[src/rtl/ld_align_unit.sv]
// Load-data unit: one or two word-aligned reads per load, beat merge, sign/zero extension.
// Latency: accept N -> out_valid at N+2 (one beat) or N+3 (two beats), +1 per memory wait cycle; illegal type N+1.
// Backpressure: req_ready only in IDLE; mem_rd held until mem_rvalid; out_valid is a one-cycle pulse (no stall).
//
// Ports:
//   clock, reset        rising-edge clock, asynchronous active-low reset
//   req_valid/ready     load request handshake; req_addr byte address, ir[14:12] load type
//   mem_rd/mem_addr     read strobe and word-aligned beat address
//   mem_rvalid/rdata    read data return (little-endian)
//   out_valid/data/fault  registered result, fault flags an illegal load type
module ld_align_unit #(
  parameter int XLEN = 32,
  parameter int AW   = 32
) (
  input  logic            clock,
  input  logic            reset,
  input  logic            req_valid,
  output logic            req_ready,
  input  logic [AW-1:0]   req_addr,
  input  logic [31:0]     ir,
  output logic            mem_rd,
  output logic [AW-1:0]   mem_addr,
  input  logic            mem_rvalid,
  input  logic [XLEN-1:0] mem_rdata,
  output logic            out_valid,
  output logic [XLEN-1:0] out_data,
  output logic            out_fault
);

  localparam int NB = XLEN / 8;
  localparam int OW = $clog2(NB);

  typedef enum logic [1:0] {IDLE, RD0, RD1, RESP} state_t;

  state_t state_q, state_d;

  // Captured request
  logic [OW-1:0]   off_q;
  logic [3:0]      size_q;
  logic            sgn_q;
  logic            split_q;
  logic [XLEN-1:0] lo_q;

  // Request decode (combinational, used only in the accept cycle)
  logic [3:0]    dec_size;
  logic          dec_sgn;
  logic          dec_legal;
  logic [OW-1:0] req_off;
  logic [AW-1:0] req_base;
  logic [4:0]    req_span;
  logic          req_split;

  // Only the funct3 field of the instruction matters here.
  logic unused_ir;
  assign unused_ir = ^{ir[31:15], ir[11:0]};

  always_comb begin
    dec_size  = 4'd0;
    dec_sgn   = 1'b0;
    dec_legal = 1'b0;
    case (ir[14:12])
      3'b000: begin dec_size = 4'd1; dec_sgn = 1'b1; dec_legal = 1'b1; end
      3'b100: begin dec_size = 4'd1; dec_legal = 1'b1; end
      3'b001: begin dec_size = 4'd2; dec_sgn = 1'b1; dec_legal = 1'b1; end
      3'b101: begin dec_size = 4'd2; dec_legal = 1'b1; end
      // LW only needs extension when the word is narrower than XLEN.
      3'b010: begin dec_size = 4'd4; dec_sgn = (XLEN == 64); dec_legal = 1'b1; end
      3'b011: begin
        if (XLEN == 64) begin dec_size = 4'd8; dec_legal = 1'b1; end
      end
      3'b110: begin
        if (XLEN == 64) begin dec_size = 4'd4; dec_legal = 1'b1; end
      end
      default: ;
    endcase
  end

  assign req_off   = req_addr[OW-1:0];
  assign req_base  = {req_addr[AW-1:OW], {OW{1'b0}}};
  assign req_span  = 5'(req_off) + 5'(dec_size);
  assign req_split = (req_span > 5'(NB));

  // Merge: the incoming beat is combined with the stored low beat so the
  // result can be registered in the same cycle the last beat arrives.
  logic [XLEN-1:0]   beat_lo, beat_hi;
  logic [2*XLEN-1:0] win;
  logic [XLEN-1:0]   merged;
  logic              msb;

  always_comb begin
    beat_lo = (state_q == RD0) ? mem_rdata : lo_q;
    beat_hi = (state_q == RD1) ? mem_rdata : '0;
    win     = {beat_hi, beat_lo} >> {off_q, 3'b000};
    case (size_q)
      4'd1:    msb = win[7];
      4'd2:    msb = win[15];
      4'd4:    msb = win[31];
      default: msb = win[XLEN-1];
    endcase
    merged = '0;
    for (int i = 0; i < NB; i++) begin
      merged[8*i +: 8] = (4'(i) < size_q) ? win[8*i +: 8] : {8{msb & sgn_q}};
    end
  end

  // Next state and state-derived outputs
  always_comb begin
    state_d   = state_q;
    req_ready = 1'b0;
    mem_rd    = 1'b0;
    out_valid = 1'b0;
    case (state_q)
      IDLE: begin
        req_ready = 1'b1;
        if (req_valid) state_d = dec_legal ? RD0 : RESP;
      end
      RD0: begin
        mem_rd = 1'b1;
        if (mem_rvalid) state_d = split_q ? RD1 : RESP;
      end
      RD1: begin
        mem_rd = 1'b1;
        if (mem_rvalid) state_d = RESP;
      end
      RESP: begin
        out_valid = 1'b1;
        state_d   = IDLE;
      end
      default: state_d = IDLE;
    endcase
  end

  always_ff @(posedge clock or negedge reset) begin
    if (!reset) begin
      state_q   <= IDLE;
      off_q     <= '0;
      size_q    <= '0;
      sgn_q     <= 1'b0;
      split_q   <= 1'b0;
      lo_q      <= '0;
      mem_addr  <= '0;
      out_data  <= '0;
      out_fault <= 1'b0;
    end else begin
      state_q <= state_d;
      case (state_q)
        IDLE: begin
          if (req_valid) begin
            off_q   <= req_off;
            size_q  <= dec_size;
            sgn_q   <= dec_sgn;
            split_q <= req_split;
            if (dec_legal) begin
              mem_addr <= req_base;
            end else begin
              out_data  <= '0;
              out_fault <= 1'b1;
            end
          end
        end
        RD0: begin
          if (mem_rvalid) begin
            lo_q <= mem_rdata;
            if (split_q) begin
              // Next word; wraps modulo 2^AW by width truncation.
              mem_addr <= mem_addr + AW'(NB);
            end else begin
              out_data  <= merged;
              out_fault <= 1'b0;
            end
          end
        end
        RD1: begin
          if (mem_rvalid) begin
            out_data  <= merged;
            out_fault <= 1'b0;
          end
        end
        default: ;
      endcase
    end
  end

endmodule

[config.mk]
export PLATFORM = ihp-sg13g2
export DESIGN_NAME = ld_align_unit
export DESIGN_NICKNAME = d
export VERILOG_FILES = /design/src/rtl/ld_align_unit.sv
export SDC_FILE = /design/constraint.sdc
export NUM_CORES = 1
export LEC_CHECK = 0
export BUFFER_PORTS_ARGS = -buffer_cell sg13g2_buf_2
export CORE_MARGIN = 20
export CORE_UTILIZATION = 50
export DETAILED_ROUTE_END_ITERATION = 8
export GPL_TIMING_DRIVEN = 0
export PLACE_DENSITY = 0.89
export SYNTH_ARGS = -nofsm -noshare
export SYNTH_HDL_FRONTEND = slang
export SYNTH_SLANG_ARGS = --single-unit
[constraint.sdc]
create_clock -name clock -period 1.6 [get_ports clock]
set_clock_uncertainty 0.2 [all_clocks]
set_input_delay 0.24 -clock clock [delete_from_list [all_inputs] [get_ports clock]]
set_output_delay 0.24 -clock clock [all_outputs]
set_load 0.02 [all_outputs]
# Word-level counts from Yosys, hierarchy flattened
# Cells that the tools add are included.
# totals
romBits	0
register_bits	107
in_bits	100
mem_bits_rw	0
latchBits	0
mem_count	0
# classes
n_reduce_logical	14
eq_ne	16
bitwise_logic	1
order_cmp	5
n_addsub	2
n_div	0
n_mul	0
shift	1
mux	36
# ops
cell	n
two-way mux 32 bit	11
one-hot mux 32 bit (3 select lines)	1
one-hot mux 32 bit (2 select lines)	1
right shift 64 x 5 -> 32 bit	1
adder 32 x 3 -> 32 bit (second input constant)	1
two-way mux 8 bit	4
!= test 2 bit (second input constant)	7
two-way mux 1 bit	11
one-hot mux 3 bit (3 select lines)	1
less-than comparator 1 x 4 -> 1 bit (first input constant)	2
less-than comparator 2 x 4 -> 1 bit (first input constant)	2
two-way mux 2 bit	4
one-hot mux 2 bit (4 select lines)	1
OR reduction 2 bit	4
equality test 3 bit (second input constant)	2
AND reduction 6 bit	1
adder 2 x 4 -> 5 bit	1
> comparator 5 x 3 -> 1 bit (second input constant)	1
AND reduction 5 bit	1
OR reduction 5 bit	1
equality test 2 bit (second input constant)	2
equality test 4 x 1 -> 1 bit (second input constant)	1
equality test 4 x 2 -> 1 bit (second input constant)	1
AND reduction 2 bit	2
11 further kinds	11

# Longest topological paths before layout
# Gate-level depths: netlist of run 1.
# depth
word_depth	9
mapped_depth	10
depth_no_buf	6

# Worst setup path after synthesis of run 1
# OpenSTA, ideal clock, no wires.
# synth_timing
kind	register to register
startpoint	reg mem_addr[2]
endpoint	reg mem_addr[31]
path_buffers	3
path_slack_ps	-33
path_stages_with_launch	10
synth_period_minus_slack_ps	1633
t_arrival_ps	1302
required_ps	1268
path_cell_list	dfrbpq_1 > buf_8 > and4_1 > buf_8 > nand4_1 > buf_4 > nor4_2 > and3_1 > a21o_2 > a22oi_1
# synth_via
elab_chain_cells	4
# synth_rtl
element	line_no	text
start: declaration	22	output logic [AW-1:0] mem_addr,
start signal: assignment	154	mem_addr <= req_base;
start signal: assignment	166	mem_addr <= mem_addr + AW'(NB);
adder 32 x 3 -> 32 bit	166	
two-way mux 32 bit	164	if (split_q) begin
two-way mux 32 bit	162	if (mem_rvalid) begin
one-hot mux 32 bit (2 select lines)	146	case (state_q)
# No other way between the ends. The select of a mux whose other input is x is not followed.
# A chain may end at the register's enable or synchronous reset.

# Worst setup path in the final report of run 1
# layout_timing
startpoint	reg state_q[1]
endpoint	reg out_data[29]
# layout_via
elab_chain_cells	9
# layout_rtl
element	line_no	text
start: declaration	35	state_t state_q, state_d;
start signal: assignment	145	state_q <= state_d;
equality test 2 x 1 -> 1 bit or equality test 2 bit (tied branches)	91, 146, 92	
two-way mux 32 bit (on tied branches)	91, 92	
right shift 64 x 5 -> 32 bit	93	win = {beat_hi, beat_lo} >> {off_q, 3'b000};
one-hot mux 1 bit (2 select lines)	94	case (size_q)
bitwise AND 1 bit	102	merged[8*i +: 8] = (4'(i) < size_q) ? win[8*i +: 8] : {8{msb & sgn_q}};
two-way mux 8 bit	102	
two-way mux 32 bit	164	
two-way mux 32 bit	162	
one-hot mux 32 bit (3 select lines)	146	
end signal: assignment	168	out_data <= merged;
end signal: assignment	175	out_data <= merged;
end: declaration	26	output logic [XLEN-1:0] out_data,
# Several ways; a longest one is shown, not always the timed one. The select of a mux whose other input is x is not followed.

==> results of run 1 <==
[metal layers]
| metal | wire (um) | vias to the layer above | part of all wire | GRT usage |
|---|---|---|---|---|
| Metal3 | 16310 | 842 | 0.39 | 0.1874 |
| Metal1 | - | 3304 | - | - |
| Metal2 | 19020 | 3763 | 0.45 | 0.3390 |
| Metal5 | 41 | - | 0.00098 | 0 |
| Metal4 | 6658 | 16 | 0.16 | 0.01941 |
[through the flow]
step,cells,util,power (mW)
4_1_cts,1016,0.7351,15.76
5_1_grt,1051,0.7745,17.85
2_1_floorplan,676,-,9.835
3_5_place_dp,871,0.5956,11.95
3_3_place_gp,812,0.5766,11.52
6_report,1051,0.7745,17.33
[flip-flops by register name (all words and copies together), names as in the netlist]
| signal | count |
|---|---|
| size_q | 3 |
| off_q | 2 |
| split_q | 1 |
| out_fault | 1 |
| mem_addr | 30 |
| out_data | 32 |
| lo_q | 32 |
| sgn_q | 1 |
| state_q | 2 |
[power by group]
part / total, mW / switching, mW / internal [mW]
Clock: 2.41 / 0.851 / 1.56
Sequential: 5.79 / 0.671 / 5.12
Combinational: 9.13 / 4.39 / 4.74
[how the worst max path moves through the flow]
stage / from / endpoint / depth (start not counted)
floorplan: mem_addr[2] / mem_addr[31] / 9
global placement: reset / out_data[16] / 1
detailed placement: state_q[1] / mem_rd / 12
CTS: state_q[0] / mem_rd / 11
global route: state_q[1] / out_data[29] / 10
finish: state_q[1] / out_data[29] / 10
[final cells by class]
type,instances,area (um2)
buffer,49,860.0
multi-input combinational,478,5926
sequential,104,5111
tie,2,14.52
fill,725,5075
inverter,32,188.7
timing repair buffer,354,4483
clock buffer,24,800.2
clock inverter,8,43.55
[worst max-delay path: cells and delay by family (launching register included)]
family                 cells  cell delay [ps]
buffers and inverters      4              560
flip-flops                 1              210
AND/OR/NAND/NOR            3              320
AO/OA/AOI/OAI              3              460
[layout by cell type, fill, tap and decap left out, types with 15 or more instances in the layout]
master	count
a21oi_1	30
nand2_1	49
mux2_1	62
inv_1	38
o21ai_1	84
nor2b_1	16
nand2b_1	18
nand2_2	17
mux4_1	23
buf_1	112
nor2_1	15
a21o_1	26
buf_2	158
buf_16	35
dfrbpq_1	95
buf_8	46
dlygate4sd3_1	67
a22oi_1	49
[cell families after synthesis]
| group | Yosys count |
|---|---|
| simple gates | 189 |
| flops | 104 |
| mux | 85 |
| compound gates | 204 |
| other cells | 1 |
| buf+inv | 92 |
[timing repair]
item | in CTS | in global routing
pin swaps | 53 | 48
setup buffers | 52 | 50
endpoints found under the setup margin | 97 | 90
hold buffers | 67 | 0
endpoints found under the hold margin | 66 | 0
gates resized for setup | 139 | 88
==> impl_metrics.toml, run 1 <==
[sta]
final.period_utilization = 1.165
finalMaxSlewViolations = 0
max_fanout_violation_count = 1
report.final.hold_viol_count = 0
maxClockFrequency_mhz = 536.5
setup_viol_count_final = 51
maxSlewHeadroom = 0.8830
layout_setup_ws_ps = -264.0
hold_ws_ps = 30.07
timing_worst_slew_pin_value_ps = 293.4
setup_repair_after_global_routing_missed_its_margin = "true"
setup_tns_ps = -5832
min_period_ps = 1864

[cts]
clock_pin_slew_on_the_worst_setup_and_hold_paths_ps = 30
clkLatencyLatePin_ps = 310
cts_tree = "done"
cts-root-to-sink-buffers = 2
tritoncts.num_buffers = 17
clockRootBuffer = "buf_8"
cts_max_level = 4
clock-sinks = 104

[hold_path]
hold_start = "req_addr[31]"
worstHoldPathCells = 4
worst_hold_path_type = "in2reg"
holdPathEnd = "mem_addr[31]"

[power]
cellLeakagePower_nw = 534.7
vdd.ir_drop.worst_uv = 13810
power_density_nw_per_um2 = 994.7

[worst_setup_path]
cp_cell_sequence = "buf_16 > nand2b_2 > nor2_1 > buf_1 > buf_2 > a21oi_1 > a21o_1 > a221oi_1 > buf_2 > nand2b_1"
max_stage_delay_ps = 210
cp_max_fo = 8
setup.reg_to_reg.worst_slack_ps = -260
startpoint_types = "flip-flop"
reg2reg_depth = 10
critical_path_required_ps = 1580
crit_path_end_kind = "flip-flop"
critical-path-slowest-cell = "dfrbpq_2"
crit_type = "reg2reg"
r2r-end = "out_data[29]"
timing.critical_path.arrival_ps = 1840
cp_common_cell = "buf_2"
worst_r2r_startpoint = "state_q[1]"

[synth]
synth_flop_cell = "dfrbpq_1"
synthesis_warning_total = 1
synth-seq-area-share = 0.4343
synth_xor_xnor_area_share = 0
synth-seq-cells = 104
yosys.cell_count.top_type = "dfrbpq_1"
synth_comb_area_leader = "compound AO/OA/AOI/OAI gates"
syn_area_per_cell_um2 = 17.38
most_numerous_cell_types_in_the_synthesized_netlist = "104 x dfrbpq_1, 84 x o21ai_1, 64 x nand2_1"
synth_compound_area_frac = 0.1794
yosysUniqueCellTypes = 39
synth_largest_type_area_fraction = 0.4343
syn_inst = 675
post_synth_mux_area_share = 0.1706
post_synth_main_area_contributors = "dfrbpq_1 43%, mux2_1 9.6%, mux4_1 7.5%"
synth.largest_area_cell = "dfrbpq_1"
mappedNetlistArea_um2 = 11730
synthSimpleGateAreaFrac = 0.1454

[placed_design]
place_ws_ps = -852.1
place_congestion = 0.5129
port-buffer-count = 136
placed_area_um2 = 13400
detailed_place_hpwl_um = 24590

[cells_and_area]
final_layout_size_suffix_gt1_frac = 0.2883
antenna_cells_inserted = 0
fin_nets = 1138
postLayoutCellArea_um2 = 17430
syn2layout_area_growth_pct = 48.55

[die]
standard_cell_rows = 39
n_tap_cell = 0
floorplan.initialDensity = 0.5214
die_w_um = 193.2
vertical_die_dimension_um = 193.2
die_area_um2 = 37320
floorplan.io_pins = 168
core_area_um2 = 22500

[run]
max_cap_viol_count = 0

[grt]
overflow = 0
grt_pass1_wl_um = 54500
grt_pass1_vias = 6996
initial_antenna_violation_count = 0
grt_start_max_net_pins = 17
groute.usage.overall = 0.1316

[status]
violations = "max-fanout violations, negative setup slack"
status = "finished with violations"

[detailed_routing]
detail_route.wirelength_um = 42030
dr.pass1.iters = 5
num_vias = 7925
post_drt_wl_per_cell_um = 39.99
route.detailed.drc = 0
antenna_left = 0
drt-vias-per-instance = 7.540
drt_iter0_markers = 1013
No activity file was read; power rests on OpenSTA's default activity.
==> inputs of run 2 (changes only) <==
--- a/config.mk
+++ b/config.mk
@@ -8,2 +8,3 @@
 export BUFFER_PORTS_ARGS = -buffer_cell sg13g2_buf_2
+export CAP_MARGIN = 40
 export CORE_MARGIN = 20
@@ -13,2 +14,3 @@
 export PLACE_DENSITY = 0.89
+export SETUP_SLACK_MARGIN = 0.4
 export SYNTH_ARGS = -nofsm -noshare
==> constraint.sdc (replaced) <==
create_clock -name clock -period 1.6 [get_ports clock]
set_clock_uncertainty 0.2 [all_clocks]
set_input_delay 0.32 -clock clock [delete_from_list [all_inputs] [get_ports clock]]
set_output_delay 0.32 -clock clock [all_outputs]
set_load 0.02 [all_outputs]
==> impl_metrics.toml, run 2 (synthesis gave the netlist of run 1 again) <==
[cells_and_area]
syn2layout_area_growth_pct = 50.60
final_layout_size_suffix_gt1_frac = 0.3662
total_of_fill_cells_in_the_finished_design = 692
mostFrequentLayoutCells = "145 x buf_2, 98 x buf_1, 84 x o21ai_1"
antenna_cells_inserted = 0
layout.cells.most_common = "buf_2"
multiInputGateArea_um2 = 6007
postLayoutCellArea_um2 = 17670
top_regs = "lo_q x32, out_data x32, mem_addr x30"
ff_latch_area_um2 = 5144
fin_nets = 1092

[sta]
layout_setup_ws_ps = -483.7
maxClockFrequency_mhz = 479.9
max_fanout_violation_count = 1
report.final.hold_viol_count = 0
hold_ws_ps = 27.20
finalMaxSlewViolations = 0
final.period_utilization = 1.302
setup_viol_count_final = 97
setup_repair_after_global_routing_missed_its_margin = "true"
min_period_ps = 2084
setup_tns_ps = -25840
timing_worst_slew_pin_value_ps = 329.5
maxSlewHeadroom = 0.8686

[detailed_routing]
num_vias = 8039
dr_wl_metal4_um = 7335
route.detailed.drc = 0
dr.pass1.iters = 5
drt_iter0_markers = 1044
wl_metal3_um = 17480
detail_route.wirelength_um = 44510
drt-vias-per-instance = 7.999
routedLengthmetal2_um = 19360
post_drt_wl_per_cell_um = 44.29
antenna_left = 0

[power]
power_density_nw_per_um2 = 1079
vdd.ir_drop.worst_uv = 16050
cellLeakagePower_nw = 537.2
power.total_mw = 19.06

[die]
floorplan.initialDensity = 0.5214
vertical_die_dimension_um = 193.2
die_w_um = 193.2
die_area_um2 = 37320
floorplan.io_pins = 168
n_tap_cell = 0
core_area_um2 = 22500
standard_cell_rows = 39

[worst_setup_path]
setup.reg_to_reg.worst_slack_ps = -480
crit_type = "reg2reg"
timing.critical_path.arrival_ps = 2050
critical_path_required_ps = 1570
cp_cell_sequence = "buf_8 > buf_16 > buf_16 > buf_16 > buf_8 > buf_1 > nor2b_1 > buf_2 > buf_1 > buf_2 > mux4_1 > a221oi_1 > a21oi_1 > nand4_1 > o21ai_1"
cp_common_cell = "buf_16"
cp_max_fo = 3
max_stage_delay_ps = 180
crit_path_end_kind = "flip-flop"
startpoint_types = "flip-flop"
critical-path-slowest-cell = "dfrbpq_1"

[cts]
cts-root-to-sink-buffers = 2
clkLatencyLatePin_ps = 310
cts_max_level = 4
clockRootBuffer = "buf_8"
tritoncts.num_buffers = 17
clock-sinks = 104
cts_tree = "done"
clock_pin_slew_on_the_worst_setup_and_hold_paths_ps = 30

[placed_design]
place_congestion = 0.5403
port-buffer-count = 136
place_ws_ps = -903.3
placed_area_um2 = 13860
detailed_place_hpwl_um = 24250

[grt]
overflow = 0
groute.usage.overall = 0.1352
grt_pass1_wl_um = 55310
grt_pass1_vias = 6999
grt_start_max_net_pins = 17
initial_antenna_violation_count = 0

[run]
max_cap_viol_count = 0

[status]
violations = "max-fanout violations, negative setup slack"
status = "finished with violations"

[hold_path]
worst_hold_path_type = "in2reg"
-- run 2: cell count changes in the layout (fill, tap and decap cells not counted), sizes merged --
cell / previous run / this run
dlygate4sd3: 67 / 1
buf: 360 / 379
dlygate4sd1: 0 / 1
-- run 2: cell type report --
| type | count | share of cell area |
|---|---|---|
| inverter | 32 | 0.01017 |
| clock inverter | 8 | 0.002465 |
| multi-input combinational | 478 | 0.3400 |
| clock buffer | 24 | 0.04529 |
| buffer | 60 | 0.07342 |
| sequential | 104 | 0.2911 |
| timing repair buffer | 297 | 0.2367 |
| tie | 2 | 0.0008215 |
-- run 2: where the power goes --
part | switching, mW | total, mW | internal, mW
registers | 0.770 | 5.93 | 5.16
clock network | 0.890 | 2.45 | 1.57
logic | 4.77 | 10.7 | 5.91
-- run 2: path summary, 6_finish.rpt --
path	start	to	cells past startpoint
setup / recovery	state_q[1]	out_data[16]	15
hold / removal	mem_rdata[28]	lo_q[28]	2
setup reg to reg	state_q[1]	out_data[16]	15
hold reg to reg	out_data[17]	out_data[17]	2
max in group asynchronous	reset	out_data[28]	5
min in group asynchronous	reset	mem_addr[30]	2
-- run 2: critical path: cells and delay by family, from the launching register on --
kind                   cells  cell delay [ps]
buffers and inverters      9              730
AO/OA/AOI/OAI              3              410
AND/OR/NAND/NOR            2              250
flip-flops                 1              180
multiplexers               1              170
-- run 2: per-layer routing --
layer / track usage / share of wire / up-vias
Metal2: 0.3398 / 0.43 / 3840
Metal1: - / - / 3207
Metal3: 0.1989 / 0.39 / 925
Metal4: 0.02014 / 0.16 / 67
Metal5: 0 / 0.0076 / -
-- run 2: timing repair --
action,4_1_cts,5_1_grt
setup buffers,59,43
hold buffers,0,1
resized for setup,175,99
hold endpoints to repair,0,1
pin swaps,40,49
endpoints found under the setup margin,135,151
-- run 2: metrics by stage --
stage	util	std cells
4_1_cts	0.7347	961
2_1_floorplan	-	676
5_1_grt	0.7852	1005
6_report	0.7852	1005
3_5_place_dp	0.6160	870
3_3_place_gp	0.5973	812
==> inputs of run 3 (changes only) <==
--- a/constraint.sdc
+++ b/constraint.sdc
@@ -4,2 +4,2 @@
 set_output_delay 0.32 -clock clock [all_outputs]
-set_load 0.02 [all_outputs]
+set_load 0.1 [all_outputs]
==> impl_metrics.toml, run 3 (synthesis gave the netlist of run 1 again) <==
[die]
core_area_um2 = 22500
die_w_um = 193.2
die_area_um2 = 37320
floorplan.io_pins = 168
floorplan.initialDensity = 0.5214
n_tap_cell = 0
standard_cell_rows = 39
vertical_die_dimension_um = 193.2

[worst_setup_path]
timing.critical_path.arrival_ps = 2110
critical_path_required_ps = 1580
cp_max_fo = 8
setup.reg_to_reg.worst_slack_ps = -530
crit_type = "reg2reg"
crit_path_end_kind = "flip-flop"
worst_r2r_startpoint = "state_q[1]"
reg2reg_depth = 12
r2r-end = "out_data[24]"
startpoint_types = "flip-flop"

[grt]
initial_antenna_violation_count = 0
overflow = 0
grt_start_max_net_pins = 17
groute.usage.overall = 0.1405
grt_pass1_wl_um = 57410
grt_pass1_vias = 7190

[cells_and_area]
postLayoutCellArea_um2 = 17820
antenna_cells_inserted = 0
total_of_fill_cells_in_the_finished_design = 678
syn2layout_area_growth_pct = 51.87
fin_nets = 1067
top_regs = "lo_q x32, out_data x32, mem_addr x30"
final_layout_size_suffix_gt1_frac = 0.3786
layout.cells.most_common = "buf_8"
mostFrequentLayoutCells = "108 x buf_8, 103 x buf_2, 84 x o21ai_1"

[placed_design]
detailed_place_hpwl_um = 24760
place_congestion = 0.5213
placed_area_um2 = 13850
port-buffer-count = 136

[sta]
hold_ws_ps = 27.84
min_period_ps = 2133
maxSlewHeadroom = 0.8423
setup_repair_after_global_routing_missed_its_margin = "true"
final.period_utilization = 1.333
max_fanout_violation_count = 1
layout_setup_ws_ps = -533.4
setup_viol_count_final = 92
timing_worst_slew_pin_value_ps = 395.5
finalMaxSlewViolations = 0
maxClockFrequency_mhz = 468.7
report.final.hold_viol_count = 0

[detailed_routing]
dr.pass1.iters = 5
num_vias = 8080
route.detailed.drc = 0
drt-vias-per-instance = 8.245
post_drt_wl_per_cell_um = 48.05
antenna_left = 0
detail_route.wirelength_um = 47090
drt_iter0_markers = 1509

[power]
vdd.ir_drop.worst_uv = 18930
power.internal_mw = 12.72
power_density_nw_per_um2 = 1193
swShare = 0.4016
power.share.clock = 0.116
combinational_share_of_power = 0.595
seq_power_share = 0.288
cellLeakagePower_nw = 540.2
netSwitchingPower_mw = 8.537

[hold_path]
hold_start = "mem_rdata[25]"
worstHoldPathCells = 2
worst_hold_path_type = "in2reg"
holdPathEnd = "lo_q[25]"

[cts]
clock_pin_slew_on_the_worst_setup_and_hold_paths_ps = 30
clkLatencyLatePin_ps = 310
hold_buffers = 0
clock-sinks = 104
tritoncts.num_buffers = 17
clockRootBuffer = "buf_8"
cts_tree = "done"
cts-root-to-sink-buffers = 2
cts_max_level = 4

[run]
max_cap_viol_count = 0

[status]
violations = "max-fanout violations, negative setup slack"
status = "finished with violations"
==> run 3: timing repair <==
action,4_1_cts,5_1_grt
gates resized for setup,227,142
endpoints found under the setup margin,177,166
setup buffers,52,26
pin swaps,31,37
==> run 3: critical path, cell delays in order, from the launching register on <==
cell and delay [ps]:
dfrbpq_1 190, buf_8 80, buf_16 60, buf_4 100, buf_8 80, buf_2 70, nand2b_2 100, o21ai_1 240
o21ai_1 190, a21o_1 200, a221oi_1 210, buf_2 180, nand2b_1 110
==> run 3: final cells by class <==
class	count	area (um2)	share of cell area
Clock buffer	24	800.2	0.04491
Multi-Input combinational cell	478	5937	0.3332
Clock inverter	8	43.55	0.002444
Tie cell	2	14.52	0.0008147
Buffer	60	1158	0.06497
Sequential cell	104	5189	0.2912
Timing Repair Buffer	272	4491	0.2520
Inverter	32	185.1	0.01039
==> run 3: how the worst max path moves through the flow <==
stage | startpoint | to | slack [ps] | cells past startpoint
3_3_place_gp | reset | state_q[0] | -450 | 1
4_1_cts | state_q[1] | mem_rd | -320 | 12
6_report | state_q[1] | out_data[24] | -530 | 12
3_5_place_dp | state_q[1] | mem_rd | -1000 | 12
2_1_floorplan | mem_addr[15] | mem_addr[31] | -170 | 7
5_1_grt | state_q[1] | out_data[28] | -570 | 12
==> run 3: power by group through the flow <==
stage | logic (mW) | clock network, mW | registers (mW)
after floorplan | 4.49 | 0 | 7.71
after global placement | 8.16 | 0 | 5.73
after detailed placement | 8.58 | 0 | 5.76
after CTS | 10.6 | 2.38 | 5.82
after global routing | 12.9 | 2.56 | 6.18
final | 12.7 | 2.47 | 6.13
==> run 3: per-layer routing <==
| layer | GRT usage | vias to the layer above | wire length [um] |
|---|---|---|---|
| Metal4 | 0.03931 | 65 | 9753 |
| Metal2 | 0.3540 | 3806 | 19780 |
| Metal5 | 0 | - | 431 |
| Metal3 | 0.1919 | 1048 | 17130 |
| Metal1 | - | 3161 | - |
==> run 3: stage by stage <==
stage | TNS (ps) | setup WS (ps) | util | total power [mW] | cells
final | -20970 | -533.4 | 0.7918 | 21.26 | 980
after global routing | -26340 | -574.3 | 0.7918 | 21.66 | 980
after CTS | -14170 | -320.5 | 0.7379 | 18.83 | 954
after detailed placement | -46590 | -1001 | 0.6153 | 14.34 | 870
after global placement | -47490 | -454.7 | 0.5966 | 13.90 | 812
after floorplan | -1296 | -172.5 | - | 12.20 | 676
